$ cat src/rtl/pipe_pkg.sv
// Shared pipeline definitions: NOP encoding, IF FSM states, fetch-buffer entry.
// Prefetch depth is selected by the IF_PREFETCH_EN macro.
package pipe_pkg;

  localparam int unsigned XLEN = 32;
  localparam logic [XLEN-1:0] INST_NOP         = 32'h0340_0000;
  localparam logic [XLEN-1:0] RESET_PC_DEFAULT = 32'h0000_0000;

`ifdef IF_PREFETCH_EN
  localparam int unsigned IF_DEPTH = 2;
`else
  localparam int unsigned IF_DEPTH = 1;
`endif

  typedef enum logic [1:0] {
    IF_IDLE = 2'd0,
    IF_REQ  = 2'd1,
    IF_DROP = 2'd2
  } if_state_e;

  typedef struct packed {
    logic [XLEN-1:0] inst;
    logic [XLEN-1:0] p4;
  } fetch_entry_t;

endpackage

$ cat src/rtl/pipe_fetch_buf.sv
// Small shift-style FIFO holding fetched {inst, PC+4} pairs; flush wins over push/pop.
module pipe_fetch_buf
  import pipe_pkg::*;
#(
  parameter  int unsigned DEPTH = 1,
  localparam int unsigned CNTW  = $clog2(DEPTH + 1)
) (
  input  logic            clk,
  input  logic            clrn,
  input  logic            push,
  input  logic            pop,
  input  logic            flush,
  input  fetch_entry_t    wdata,
  output fetch_entry_t    head,
  output logic [CNTW-1:0] count
);

  fetch_entry_t    mem [DEPTH];
  logic [CNTW-1:0] wr_idx;

  // After a pop the entries shift down, so the write slot moves down with them.
  assign wr_idx = count - CNTW'(pop);
  assign head   = mem[0];

  always_ff @(posedge clk or negedge clrn) begin
    if (!clrn) begin
      count <= '0;
      for (int i = 0; i < int'(DEPTH); i++) mem[i] <= '0;
    end else if (flush) begin
      count <= '0;
    end else begin
      if (pop) begin
        for (int i = 0; i < int'(DEPTH) - 1; i++) mem[i] <= mem[i+1];
      end
      for (int i = 0; i < int'(DEPTH); i++) begin
        if (push && (CNTW'(i) == wr_idx)) mem[i] <= wdata;
      end
      count <= count + CNTW'(push) - CNTW'(pop);
    end
  end

endmodule

$ cat src/rtl/pipe_nodatahazards_if.sv
// Instruction-fetch stage: PC, imem req/ack FSM, prefetch buffer, bubble insertion.
// IF_PREFETCH_EN selects a two-entry prefetch buffer (default: single holding register).
module pipe_nodatahazards_if
  import pipe_pkg::*;
#(
  parameter logic [31:0] RESET_PC = RESET_PC_DEFAULT
) (
  input  logic        clk,
  input  logic        clrn,
  input  logic        IFwip,
  input  logic        IDwillJump,
  input  logic [31:0] IDjumpPc,
  output logic        imem_req,
  output logic [31:0] imem_addr,
  input  logic        imem_ack,
  input  logic [31:0] imem_rdata,
  output logic [31:0] IFinst,
  output logic [31:0] IFp4
);

  localparam int unsigned CNTW = $clog2(IF_DEPTH + 1);

  if_state_e       state_q, state_d;
  logic [31:0]     pc_q, pc_d, addr_d, jump_pc;
  logic            req_d;
  logic            push, pop, flush, head_valid;
  logic [CNTW-1:0] count;
  logic [CNTW:0]   count_post;
  fetch_entry_t    head, wdata;

  assign jump_pc    = {IDjumpPc[31:2], 2'b00};
  assign head_valid = (count != '0);

  // State, PC and registered memory-side outputs.
  always_ff @(posedge clk or negedge clrn) begin
    if (!clrn) begin
      state_q   <= IF_IDLE;
      pc_q      <= RESET_PC;
      imem_req  <= 1'b0;
      imem_addr <= RESET_PC;
    end else begin
      state_q   <= state_d;
      pc_q      <= pc_d;
      imem_req  <= req_d;
      imem_addr <= addr_d;
    end
  end

  // Next state; issue is only allowed when a slot will be free so an ack always fits.
  always_comb begin
    state_d    = state_q;
    pc_d       = pc_q;
    count_post = (CNTW+1)'(count) + (CNTW+1)'(push) - (CNTW+1)'(pop);
    if (IDwillJump) pc_d = jump_pc;
    unique case (state_q)
      IF_IDLE: begin
        if (IDwillJump || (count_post < (CNTW+1)'(IF_DEPTH))) state_d = IF_REQ;
      end
      IF_REQ: begin
        if (imem_ack) begin
          if (!IDwillJump) begin
            pc_d = pc_q + 32'd4;
            if (count_post >= (CNTW+1)'(IF_DEPTH)) state_d = IF_IDLE;
          end
        end else if (IDwillJump) begin
          state_d = IF_DROP;
        end
      end
      IF_DROP: begin
        if (imem_ack) state_d = IF_REQ;
      end
      default: state_d = IF_IDLE;
    endcase
    // A dropped request keeps its address on the bus until memory acks it.
    addr_d = (state_d == IF_DROP) ? imem_addr : pc_d;
    req_d  = (state_d != IF_IDLE);
  end

  // Buffer controls and decode-facing outputs; a redirect forces a bubble.
  always_comb begin
    push       = (state_q == IF_REQ) && imem_ack && !IDwillJump;
    pop        = IFwip && head_valid && !IDwillJump;
    flush      = IDwillJump;
    wdata.inst = imem_rdata;
    wdata.p4   = pc_q + 32'd4;
    IFinst     = INST_NOP;
    IFp4       = pc_q + 32'd4;
    if (head_valid && !IDwillJump) begin
      IFinst = head.inst;
      IFp4   = head.p4;
    end
  end

  pipe_fetch_buf #(.DEPTH(IF_DEPTH)) u_buf (
    .clk   (clk),
    .clrn  (clrn),
    .push  (push),
    .pop   (pop),
    .flush (flush),
    .wdata (wdata),
    .head  (head),
    .count (count)
  );

endmodule
$ cat config.mk
export PLATFORM = asap7
export DESIGN_NAME = pipe_nodatahazards_if
export DESIGN_NICKNAME = d
export VERILOG_FILES = /design/src/rtl/pipe_pkg.sv /design/src/rtl/pipe_fetch_buf.sv /design/src/rtl/pipe_nodatahazards_if.sv
export SDC_FILE = /design/constraint.sdc
export NUM_CORES = 1
export LEC_CHECK = 0
export BUFFER_PORTS_ARGS = -buffer_cell BUFx2_ASAP7_75t_R
export CAP_MARGIN = 20
export CELL_PAD_IN_SITES_DETAIL_PLACEMENT = 1
export CELL_PAD_IN_SITES_GLOBAL_PLACEMENT = 1
export CORE_MARGIN = 2
export CORE_UTILIZATION = 49
export CORNER = BC
export CTS_CLUSTER_SIZE = 28
export DETAILED_ROUTE_END_ITERATION = 6
export PLACE_DENSITY_LB_ADDON = 0.1
export SLEW_MARGIN = 20
export SYNTH_ARGS = -nofsm -noshare
export SYNTH_HDL_FRONTEND = slang
export SYNTH_HIERARCHICAL = 1
export SYNTH_MINIMUM_KEEP_SIZE = 0
export SYNTH_SLANG_ARGS = --single-unit
$ cat constraint.sdc
# times in ps, capacitances in fF
create_clock -name clk -period 721 [get_ports clk]
set_clock_uncertainty 15 [all_clocks]
set_input_delay 144.2 -clock clk [delete_from_list [all_inputs] [get_ports clk]]
set_output_delay 144.2 -clock clk [all_outputs]
set_load 0.5 [all_outputs]
==> results.cfg, run 1 <==
[sta]
setup_viol = 0
grt_setup_unrepaired = no
fin_crit_ps = 540
finalMaxSlewViolations = 0
fin_crit_sh_pct = 74.8
slew_headroom_pct = 33.7
hold_viol = 0
max_freq_mhz = 1850
worstMarginPinSlew_ps = 212
layout_setup_ws_ps = 181
setup_tns_ps = 0

[cts]
cts_tree = built
cts_setup_buffers = 0
worstSkewPairLatency_ps = 63
root_buffer = BUFx4
cts_sinks = 132
hold_buffers = 0
numCtsBuffers = 17
clockBufferDepth = 2
h-tree-depth = 4
clk_pin_slew_ps = 14
post_cts_resized = 0

[synthesis]
syn_avg_cell_area_sq_um = 0.138
yosysTopAreaCell = DFFASRHQNx1
synth_top_area_share_pct = 43.3
synth_seq_cells = 132
ys_types = 42
synthFlopType = DFFASRHQNx1
yosys_warnings = 33
syn_area_sq_um = 116
yosys-top-cells-area = DFFASRHQNx1 43%, AND4x1 5.9%, AO21x1 5.3%
async_flop_share_pct = 100
synth_common_cells = 132 x DFFASRHQNx1, 117 x INVx1, 70 x AO21x1
ys_seq_area_share_pct = 43.3
synth_most_common_cell = DFFASRHQNx1
netlist_instances = 840

[worst_hold_path]
hold_path_class = reg2reg

[placement]
hpwlAfterDp_mm = 2.01
pre_cts_slack_ps = 183
gp_congestion = 0.554
io_buffers = 163

[floorplan]
die_w_um = 19.4
rows = 56
core_area_sq_um = 231
die_area_sq_um = 375
pin_count = 166
start_util_pct = 50.0
die_h_um = 19.4

[worst_setup_path]
arrival_ps = 380
crit_chain = BUFx2 > INVx2 > NAND2x1 > AND3x1 > AO21x1 > BUFx2
worstSetupEndpointType = primary output
worstPathMaxFanout = 45
cp-start-kind = input port
slowest_stage = NAND2x1
cp_common_cell = BUFx2
path_class = in2out
slowest_delay_ps = 105
crit_required_ps = 562

[cells_and_area]
layout-drive-gt1-share_pct = 34.6
layout-area-overhead-vs-synth_pct = 17.3
diodes = 0
fin_nets = 1152
fillers = 1715

[routing]
wl_mm = 2.97
dr.pass1.iters = 4
drt_iter0_markers = 230
drc = 0
route.m4.wl_um = 304
wl_m2_mm = 1.15
via_per_inst = 7.32
wl_m3_mm = 1.40
ant_nets = 0
wl_per_cell_um = 2.46
vias = 8846

[pwr]
p_per_area_nw_per_um2 = 8630
peakVddDrop_uv = 2570
p_leak_nw = 66.8

[run_status]
status = completed

[global_route]
grt_max_degree = 66
grt_pass1_wl_mm = 4.52
grt_pass1_vias = 8173
grt_usage_pct = 9.45
overflow = 0

[job]
maxCapViolCount = 0
## through the flow
stage | util (%) | cells | total power, mW | hold slack [ps] | area (sq um)
2_1_floorplan | - | 970 | 0.796 | 22.0 | 121
3_3_place_gp | 56.3 | 1175 | 0.869 | 23.4 | 130
3_5_place_dp | 56.4 | 1176 | 0.874 | 23.8 | 130
4_1_cts | 58.7 | 1208 | 1.17 | 24.1 | 136
5_1_grt | 58.7 | 1208 | 1.21 | 25.0 | 136
6_report | 58.7 | 1208 | 1.17 | 24.0 | 136
## critical path, delay by kind of cell
kind            cells  cell delay (ps)
buf+inv             3               66
simple gates        2              142
compound gates      1               13
## logic make-up after synthesis
group	after synthesis	synth area share [%]
compound gates	201	18.8
xor+xnor	26	3.61
buf+inv	195	10.6
flops	132	43.3
other cells	2	0.0757
simple gates	284	23.6
## state kept, by name, summed over array words and instances, names as in the netlist
name and flops:
u_buf/head 64, imem_addr 32, imem_req 1, u_buf/count 1, pc_q 32, state_q 2
## path summary, 6_finish.rpt
path	from	end	slack (ps)	cells after the start
worst min-delay path	imem_addr[27]$_DFFE_PN0N_	imem_addr[27]$_DFFE_PN0N_	24	1
worst min register to register	imem_addr[27]$_DFFE_PN0N_	imem_addr[27]$_DFFE_PN0N_	24	1
max in group asynchronous	clrn	imem_addr[22]$_DFFE_PN0N_	511	2
worst max-delay path	IDwillJump	IFp4[17]	181	6
worst max register to register	state_q[1]$_DFF_PN0_	u_buf/head[2]$_DFFE_PN0P_	320	5
min in group asynchronous	clrn	u_buf/head[55]$_DFFE_PN0P_	77	1
## placed cells by master (no fill, tap or decap), drive strengths merged, types with 7 or more instances in the layout
master and instances:
AND4 67, OA21 23, OR2 15, BUF 195
OR4 22, OR3 24, DFFASRHQN 132, NAND2 29
OR5 9, OAI21 12, AND2 33, AO221 8
AND3 63, XNOR2 11, NOR2 15, INV 126
TIEHI 132, OA211 7, XOR2 15, AO21 119
AOI21 7
## layout make-up
| type | instances | area [sq um] | share of cell area (%) |
|---|---|---|---|
| clock inverter | 9 | 0.816 | 0.602 |
| sequential | 132 | 50.0 | 36.9 |
| tap | 112 | 3.27 | 2.41 |
| clock buffer | 23 | 4.43 | 3.27 |
| timing repair buffer | 172 | 12.9 | 9.53 |
| multi-input combinational | 511 | 53.2 | 39.2 |
| inverter | 117 | 5.15 | 3.80 |
| tie | 132 | 5.77 | 4.26 |
## where the power goes
part           switching, mW  internal (mW)  leakage, nW
combinational          0.215          0.212         46.8
sequential            0.0552          0.388         15.2
clock                  0.123          0.177         4.78
total                  0.393          0.777         66.8
## routing by layer
layer,GRT usage (%),vias up,part of all wire (%)
M3,18.3,535,47
M1,-,3243,-
M5,2.31,0,3.6
M4,3.12,104,10
M6,0,0,0
M7,0,-,0
M2,22.5,4964,39
Note: power is estimated with default switching activity, not from simulation.
==> run 2, diff against run 1 <==
--- a/config.mk
+++ b/config.mk
@@ -10,7 +10,7 @@
 export CELL_PAD_IN_SITES_DETAIL_PLACEMENT = 1
 export CELL_PAD_IN_SITES_GLOBAL_PLACEMENT = 1
 export CORE_MARGIN = 2
-export CORE_UTILIZATION = 49
+export CORE_UTILIZATION = 45
 export CORNER = BC
 export CTS_CLUSTER_SIZE = 28
 export DETAILED_ROUTE_END_ITERATION = 6
==> constraint.sdc (replaced) <==
# times in ps, capacitances in fF
create_clock -name clk -period 520 [get_ports clk]
set_clock_uncertainty 15 [all_clocks]
set_input_delay 104 -clock clk [delete_from_list [all_inputs] [get_ports clk]]
set_output_delay 104 -clock clk [all_outputs]
set_load 0.5 [all_outputs]
==> run 2 against run 1 <==
  * Global-route usage shrank 0.68 points
  * First-iteration DRC count shrank 7.8%
  * Clock power grew 38%
  * Final cell count grew 0.83%
  * Largest power group unchanged
==> results.cfg, run 2 (synthesis results as in run 1) <==
[global_route]
grt_usage_pct = 8.77
grt_pass1_vias = 7935
grt_max_degree = 98
grt_pass1_wl_mm = 4.55
overflow = 0

[cells_and_area]
multi_input_area_sq_um = 53.2
final_util_pct = 54.8
layout-drive-gt1-share_pct = 34.9
layout-area-overhead-vs-synth_pct = 18.4
layout.cells.non_filler = 1218
final_common_cell = BUFx2
diodes = 0
largest_reg_flops = 64
regArea_sq_um = 50.0
fin_nets = 1158
mostFrequentLayoutCells = 162 x BUFx2, 132 x DFFASRHQNx1, 132 x TIEHIx1
fillers = 1843

[cts]
clk_pin_slew_ps = 12
numCtsBuffers = 17
clockBufferDepth = 2
cts_tree = built
hold_buffers = 0
h-tree-depth = 4
post_cts_resized = 0
cts_sinks = 132
cts_setup_buffers = 0
root_buffer = BUFx4
worstSkewPairLatency_ps = 65

[pwr]
switching_share_pct = 34.2
peakVddDrop_uv = 3470
cell_internal_pwr_mw = 1.06
pwr-share-seq_pct = 37.9
switchingPower_uw = 554
comb_power_share_pct = 36.5
p_per_area_nw_per_um2 = 11800
p_leak_nw = 67.7
clkPwrFrac_pct = 25.5
power_mw = 1.62

[worst_setup_path]
arrival_ps = 342
cp-start-kind = register
reg2reg_to = u_buf/head[3]$_DFFE_PN0P_
reg2reg_from = state_q[1]$_DFF_PN0_
slowest_delay_ps = 67
worstRegToRegCells = 7
cp_common_cell = OR5x1
crit_required_ps = 401
crit_chain = OR5x1 > OR3x1 > OR5x1 > AOI22x1 > AO21x1 > BUFx2
regToRegSetupSlack_ps = 181
worstPathMaxFanout = 10
path_class = reg2out
worstSetupEndpointType = primary output
slowest_stage = DFFASRHQNx1

[routing]
drt_iter0_markers = 212
ant_nets = 0
drc = 0
dr.pass1.iters = 4
vias = 8800
wl_mm = 2.98
via_per_inst = 7.22
wl_per_cell_um = 2.45

[worst_hold_path]
hold_path_class = reg2reg
hold_start = imem_addr[16]$_DFFE_PN0N_
hold_depth = 1
min_to = imem_addr[16]$_DFFE_PN0N_

[sta]
hold_viol = 0
fin_crit_ps = 461
fin_crit_sh_pct = 88.6
grt_setup_unrepaired = no
setup_tns_ps = 0
setup_viol = 0
worstMarginPinSlew_ps = 148
slew_headroom_pct = 53.6
finalMaxSlewViolations = 0
max_freq_mhz = 2170

[floorplan]
start_util_pct = 46.3
die_w_um = 20.0
die_area_sq_um = 401
pin_count = 166
rows = 58
core_area_sq_um = 249
die_h_um = 20.0

[placement]
hpwlAfterDp_mm = 2.06
dp.cells = 1186
gp_congestion = 0.535
io_buffers = 163

[job]
maxCapViolCount = 0

[run_status]
status = completed
[run 2: cell count changes in the layout (fill, tap and decap cells not counted), sizes merged]
cell / before / now
BUF: 195 / 198
CKINVDC: 0 / 2
INV: 126 / 127
[run 2: power groups by stage]
stage	combinational (mW)	clock (mW)	sequential, mW
after floorplan	0.503	0	0.602
after global placement	0.588	0	0.620
after detailed placement	0.592	0	0.622
after CTS	0.595	0.416	0.614
after global routing	0.624	0.429	0.621
final	0.591	0.413	0.614
[run 2: cell type report]
class | instances | area share [%]
clock buffers | 20 | 2.93
clock inverters | 12 | 1.13
inverters | 117 | 3.76
well taps | 116 | 2.47
repair buffers | 178 | 10.0
flip-flops and latches | 132 | 36.6
multi-input cells | 511 | 38.9
tie cells | 132 | 4.22
[run 2: stage by stage]
step                      area, sq um  worst slack (ps)  hold slack, ps
after floorplan                   121               141            22.0
after global placement            131               106            23.2
after detailed placement          131               104            23.7
after CTS                         137              62.4            23.9
final                             137              59.3            23.8
after global routing              137              53.9            25.5
[run 2: how the worst max path moves through the flow]
stage,start,slack [ps],cells past startpoint,end
final,pc_q[2]$_DFF_PN0_,59,6,IFp4[28]
after CTS,pc_q[2]$_DFF_PN0_,62,6,IFp4[28]
after floorplan,IDwillJump,141,11,u_buf/head[6]$_DFFE_PN0P_
after detailed placement,IDwillJump,104,8,u_buf/head[37]$_DFFE_PN0P_
after global routing,pc_q[2]$_DFF_PN0_,54,6,IFp4[28]
after global placement,IDwillJump,106,8,u_buf/head[37]$_DFFE_PN0P_
[run 2: worst max-delay path: cells and delay by family, from the launching register on]
kind | cells | cell delay [ps]
buffers and inverters | 1 | 13
AND/OR/NAND/NOR | 3 | 155
flip-flops | 1 | 67
AO/OA/AOI/OAI | 2 | 38
[run 2: metal layers]
layer | wire, um | global-route usage, % | vias up
M1 | - | - | 3255
M2 | 1210 | 21.2 | 4937
M3 | 1350 | 16.0 | 506
M4 | 305 | 3.33 | 102
M5 | 117 | 2.68 | 0
M6 | 0 | 0 | 0
M7 | 0 | 0 | -
==> run 3, diff against run 2 <==
--- a/config.mk
+++ b/config.mk
@@ -5,12 +5,13 @@
 export SDC_FILE = /design/constraint.sdc
 export NUM_CORES = 1
 export LEC_CHECK = 0
+export ABC_AREA = 1
 export BUFFER_PORTS_ARGS = -buffer_cell BUFx2_ASAP7_75t_R
 export CAP_MARGIN = 20
 export CELL_PAD_IN_SITES_DETAIL_PLACEMENT = 1
 export CELL_PAD_IN_SITES_GLOBAL_PLACEMENT = 1
 export CORE_MARGIN = 2
-export CORE_UTILIZATION = 45
+export CORE_UTILIZATION = 47
 export CORNER = BC
 export CTS_CLUSTER_SIZE = 28
 export DETAILED_ROUTE_END_ITERATION = 6
==> run 3 against run 2 <==
  * Via count rose by 4.8%
  * Core utilization increased by 0.73 points
  * Fmax up 12%
  * Die area up 9.8%
  * Sequential power increased by 6.5%
  * Power rose by 21%
  * Critical path depth is 3 higher
  * Cell area is 15% higher
  * Largest cell class unchanged
==> results.cfg, run 3 <==
[floorplan]
rows = 62
start_util_pct = 47.9
die_w_um = 21.0
core_area_sq_um = 283
die_h_um = 21.0
pin_count = 166
die_area_sq_um = 440

[cts]
cts_setup_buffers = 0
post_cts_resized = 0
cts_tree = built
hold_buffers = 0
worstSkewPairLatency_ps = 63
numCtsBuffers = 17
clk_pin_slew_ps = 11
clockBufferDepth = 2
h-tree-depth = 4
root_buffer = BUFx4
cts_sinks = 132

[pwr]
pwr-share-seq_pct = 33.5
peakVddDrop_uv = 3780
switching_share_pct = 41.5
p_per_area_nw_per_um2 = 12400
comb_power_share_pct = 47.4
p_leak_nw = 78.5
cell_internal_pwr_mw = 1.14
clkPwrFrac_pct = 19.0
switchingPower_uw = 809

[synthesis]
ys_seq_area_share_pct = 36.9
netlist_instances = 967
syn_area_sq_um = 136
yosysTopAreaCell = DFFASRHQNx1
ys_types = 37
yosys_warnings = 33
synth_top_area_share_pct = 36.9
yosys-top-cells-area = DFFASRHQNx1 37%, NAND3x2 8.2%, OAI21x1 7.1%
synth_seq_cells = 132
synthFlopType = DFFASRHQNx1
synth_most_common_cell = INVx1
syn_avg_cell_area_sq_um = 0.140
async_flop_share_pct = 100
synth_common_cells = 155 x INVx1, 132 x DFFASRHQNx1, 96 x NOR2x1

[worst_setup_path]
worstPathMaxFanout = 5
crit_start = pc_q[2]$_DFF_PN0_
arrival_ps = 293
path_class = reg2out
cp-endpoint = IFp4[31]
slowest_stage = DFFASRHQNx1
worstRegToRegCells = 7
worstSetupEndpointType = primary output
reg2reg_from = u_buf/count$_DFF_PN0_
cp-start-kind = register
slowest_delay_ps = 64
crit_chain = NOR2x2 > NAND2x2 > NOR2x1 > NAND2x1 > NOR2x1 > NAND2x1 > NAND2x1 > AO21x1 > BUFx2
regToRegSetupSlack_ps = 185
crit_required_ps = 401
cp_common_cell = NAND2x1
reg2reg_to = u_buf/head[15]$_DFFE_PN0P_

[sta]
grt_setup_unrepaired = no
max_freq_mhz = 2430
finalMaxSlewViolations = 0
fin_crit_ps = 412
fin_crit_sh_pct = 79.3
worstMarginPinSlew_ps = 222
setup_viol = 0
hold_viol = 0
slew_headroom_pct = 30.6
setup_tns_ps = 0
whs_ps = 25.2

[routing]
wl_m2_mm = 1.22
route.m4.wl_um = 311
wl_per_cell_um = 2.32
wl_mm = 3.18
wl_m3_mm = 1.53
drc = 0
ant_nets = 0
dr.pass1.iters = 4
via_per_inst = 6.73
vias = 9218
drt_iter0_markers = 196

[run_status]
status = completed

[cells_and_area]
final_common_cell = BUFx2
largest_reg_flops = 64
diodes = 0
fin_nets = 1303
fillers = 2037
mostFrequentLayoutCells = 166 x BUFx2, 154 x INVx1, 132 x DFFASRHQNx1, 132 x TIEHIx1, 96 x NOR2x1
layout-drive-gt1-share_pct = 29.2
layout-area-overhead-vs-synth_pct = 15.9

[job]
maxCapViolCount = 0

[global_route]
grt_max_degree = 83
overflow = 0
grt_pass1_vias = 8723
grt_usage_pct = 8.77
grt_pass1_wl_mm = 4.85

[placement]
gp_congestion = 0.566
io_buffers = 163
hpwlAfterDp_mm = 2.36

[worst_hold_path]
hold_path_class = reg2reg
## run 3: cell count changes in the layout (fill, tap and decap cells not counted), moves of 19 or more
cell     before  now
NAND3x1       1   27
OAI21x1      12   83
OA21x2       23    4
NAND2x1      29   72
AO21x2       49    1
NAND2x2       0   41
NAND3x2       1   38
OR3x1        21    1
INVx1       115  154
AND4x1       67    0
NOR2x1       15   96
AOI21x1       7   35
## run 3: area by class of cell
cell class                      instances  area [sq um]  area share [%]
Inverter                              165          7.42            4.72
Timing Repair Buffer                  180          13.9            8.85
Clock buffer                           22          3.83            2.44
Multi-Input combinational cell        606          71.9            45.7
Clock inverter                          8         0.671           0.427
Sequential cell                       132          50.0            31.8
Tie cell                              132          5.77            3.67
Tap cell                              124          3.62            2.30
## run 3: critical path: cells and delay by family, from the launching register on
kind	cells	cell delay, ps
flip-flops	1	64
AO/OA/AOI/OAI	1	19
AND/OR/NAND/NOR	7	129
buffers and inverters	1	14
## run 3: kinds of logic (layout without fill, tap and decap cells)
logic type / count (synthesis) / count (layout) / synth area share (%)
flops: 132 / 132 / 36.9
other cells: 2 / 132 / 0.0645
buf+inv: 227 / 375 / 10.0
compound gates: 200 / 200 / 16.3
simple gates: 382 / 382 / 33.9
xor+xnor: 24 / 24 / 2.84
## run 3: worst min-delay path by stage
| stage | startpoint | endpoint | slack (ps) | cells past startpoint |
|---|---|---|---|---|
| 3_5_place_dp | pc_q[0]$_DFF_PN0_ | pc_q[0]$_DFF_PN0_ | 26 | 1 |
| 2_1_floorplan | pc_q[0]$_DFF_PN0_ | pc_q[0]$_DFF_PN0_ | 23 | 1 |
| 4_1_cts | pc_q[0]$_DFF_PN0_ | pc_q[0]$_DFF_PN0_ | 26 | 1 |
| 3_3_place_gp | pc_q[0]$_DFF_PN0_ | pc_q[0]$_DFF_PN0_ | 24 | 1 |
| 5_1_grt | pc_q[0]$_DFF_PN0_ | pc_q[0]$_DFF_PN0_ | 28 | 1 |
| 6_report | pc_q[0]$_DFF_PN0_ | pc_q[0]$_DFF_PN0_ | 25 | 1 |
## run 3: power groups by stage
stage	combinational, mW	clock [mW]	sequential, mW
3_5_place_dp	0.935	0	0.663
4_1_cts	0.937	0.377	0.655
3_3_place_gp	0.925	0	0.661
5_1_grt	0.979	0.387	0.661
2_1_floorplan	0.775	0	0.654
6_report	0.926	0.371	0.654
## run 3: layer usage
metal	vias to the layer above	global-route usage, %	part of all wire (%)
M5	2	2.09	3.4
M1	3421	-	-
M3	465	17.8	48
M6	0	0	0
M4	105	3.05	9.8
M2	5225	19.9	38
M7	-	0	0
## run 3: per-stage QoR
stage	area (sq um)	cells	util [%]	power, mW	setup WS (ps)
global placement	153	1339	53.9	1.59	132
finish	157	1369	55.5	1.95	108
floorplan	141	1097	-	1.43	171
detailed placement	153	1339	53.9	1.60	135
CTS	157	1369	55.5	1.97	106
global route	157	1369	55.5	2.03	92.1
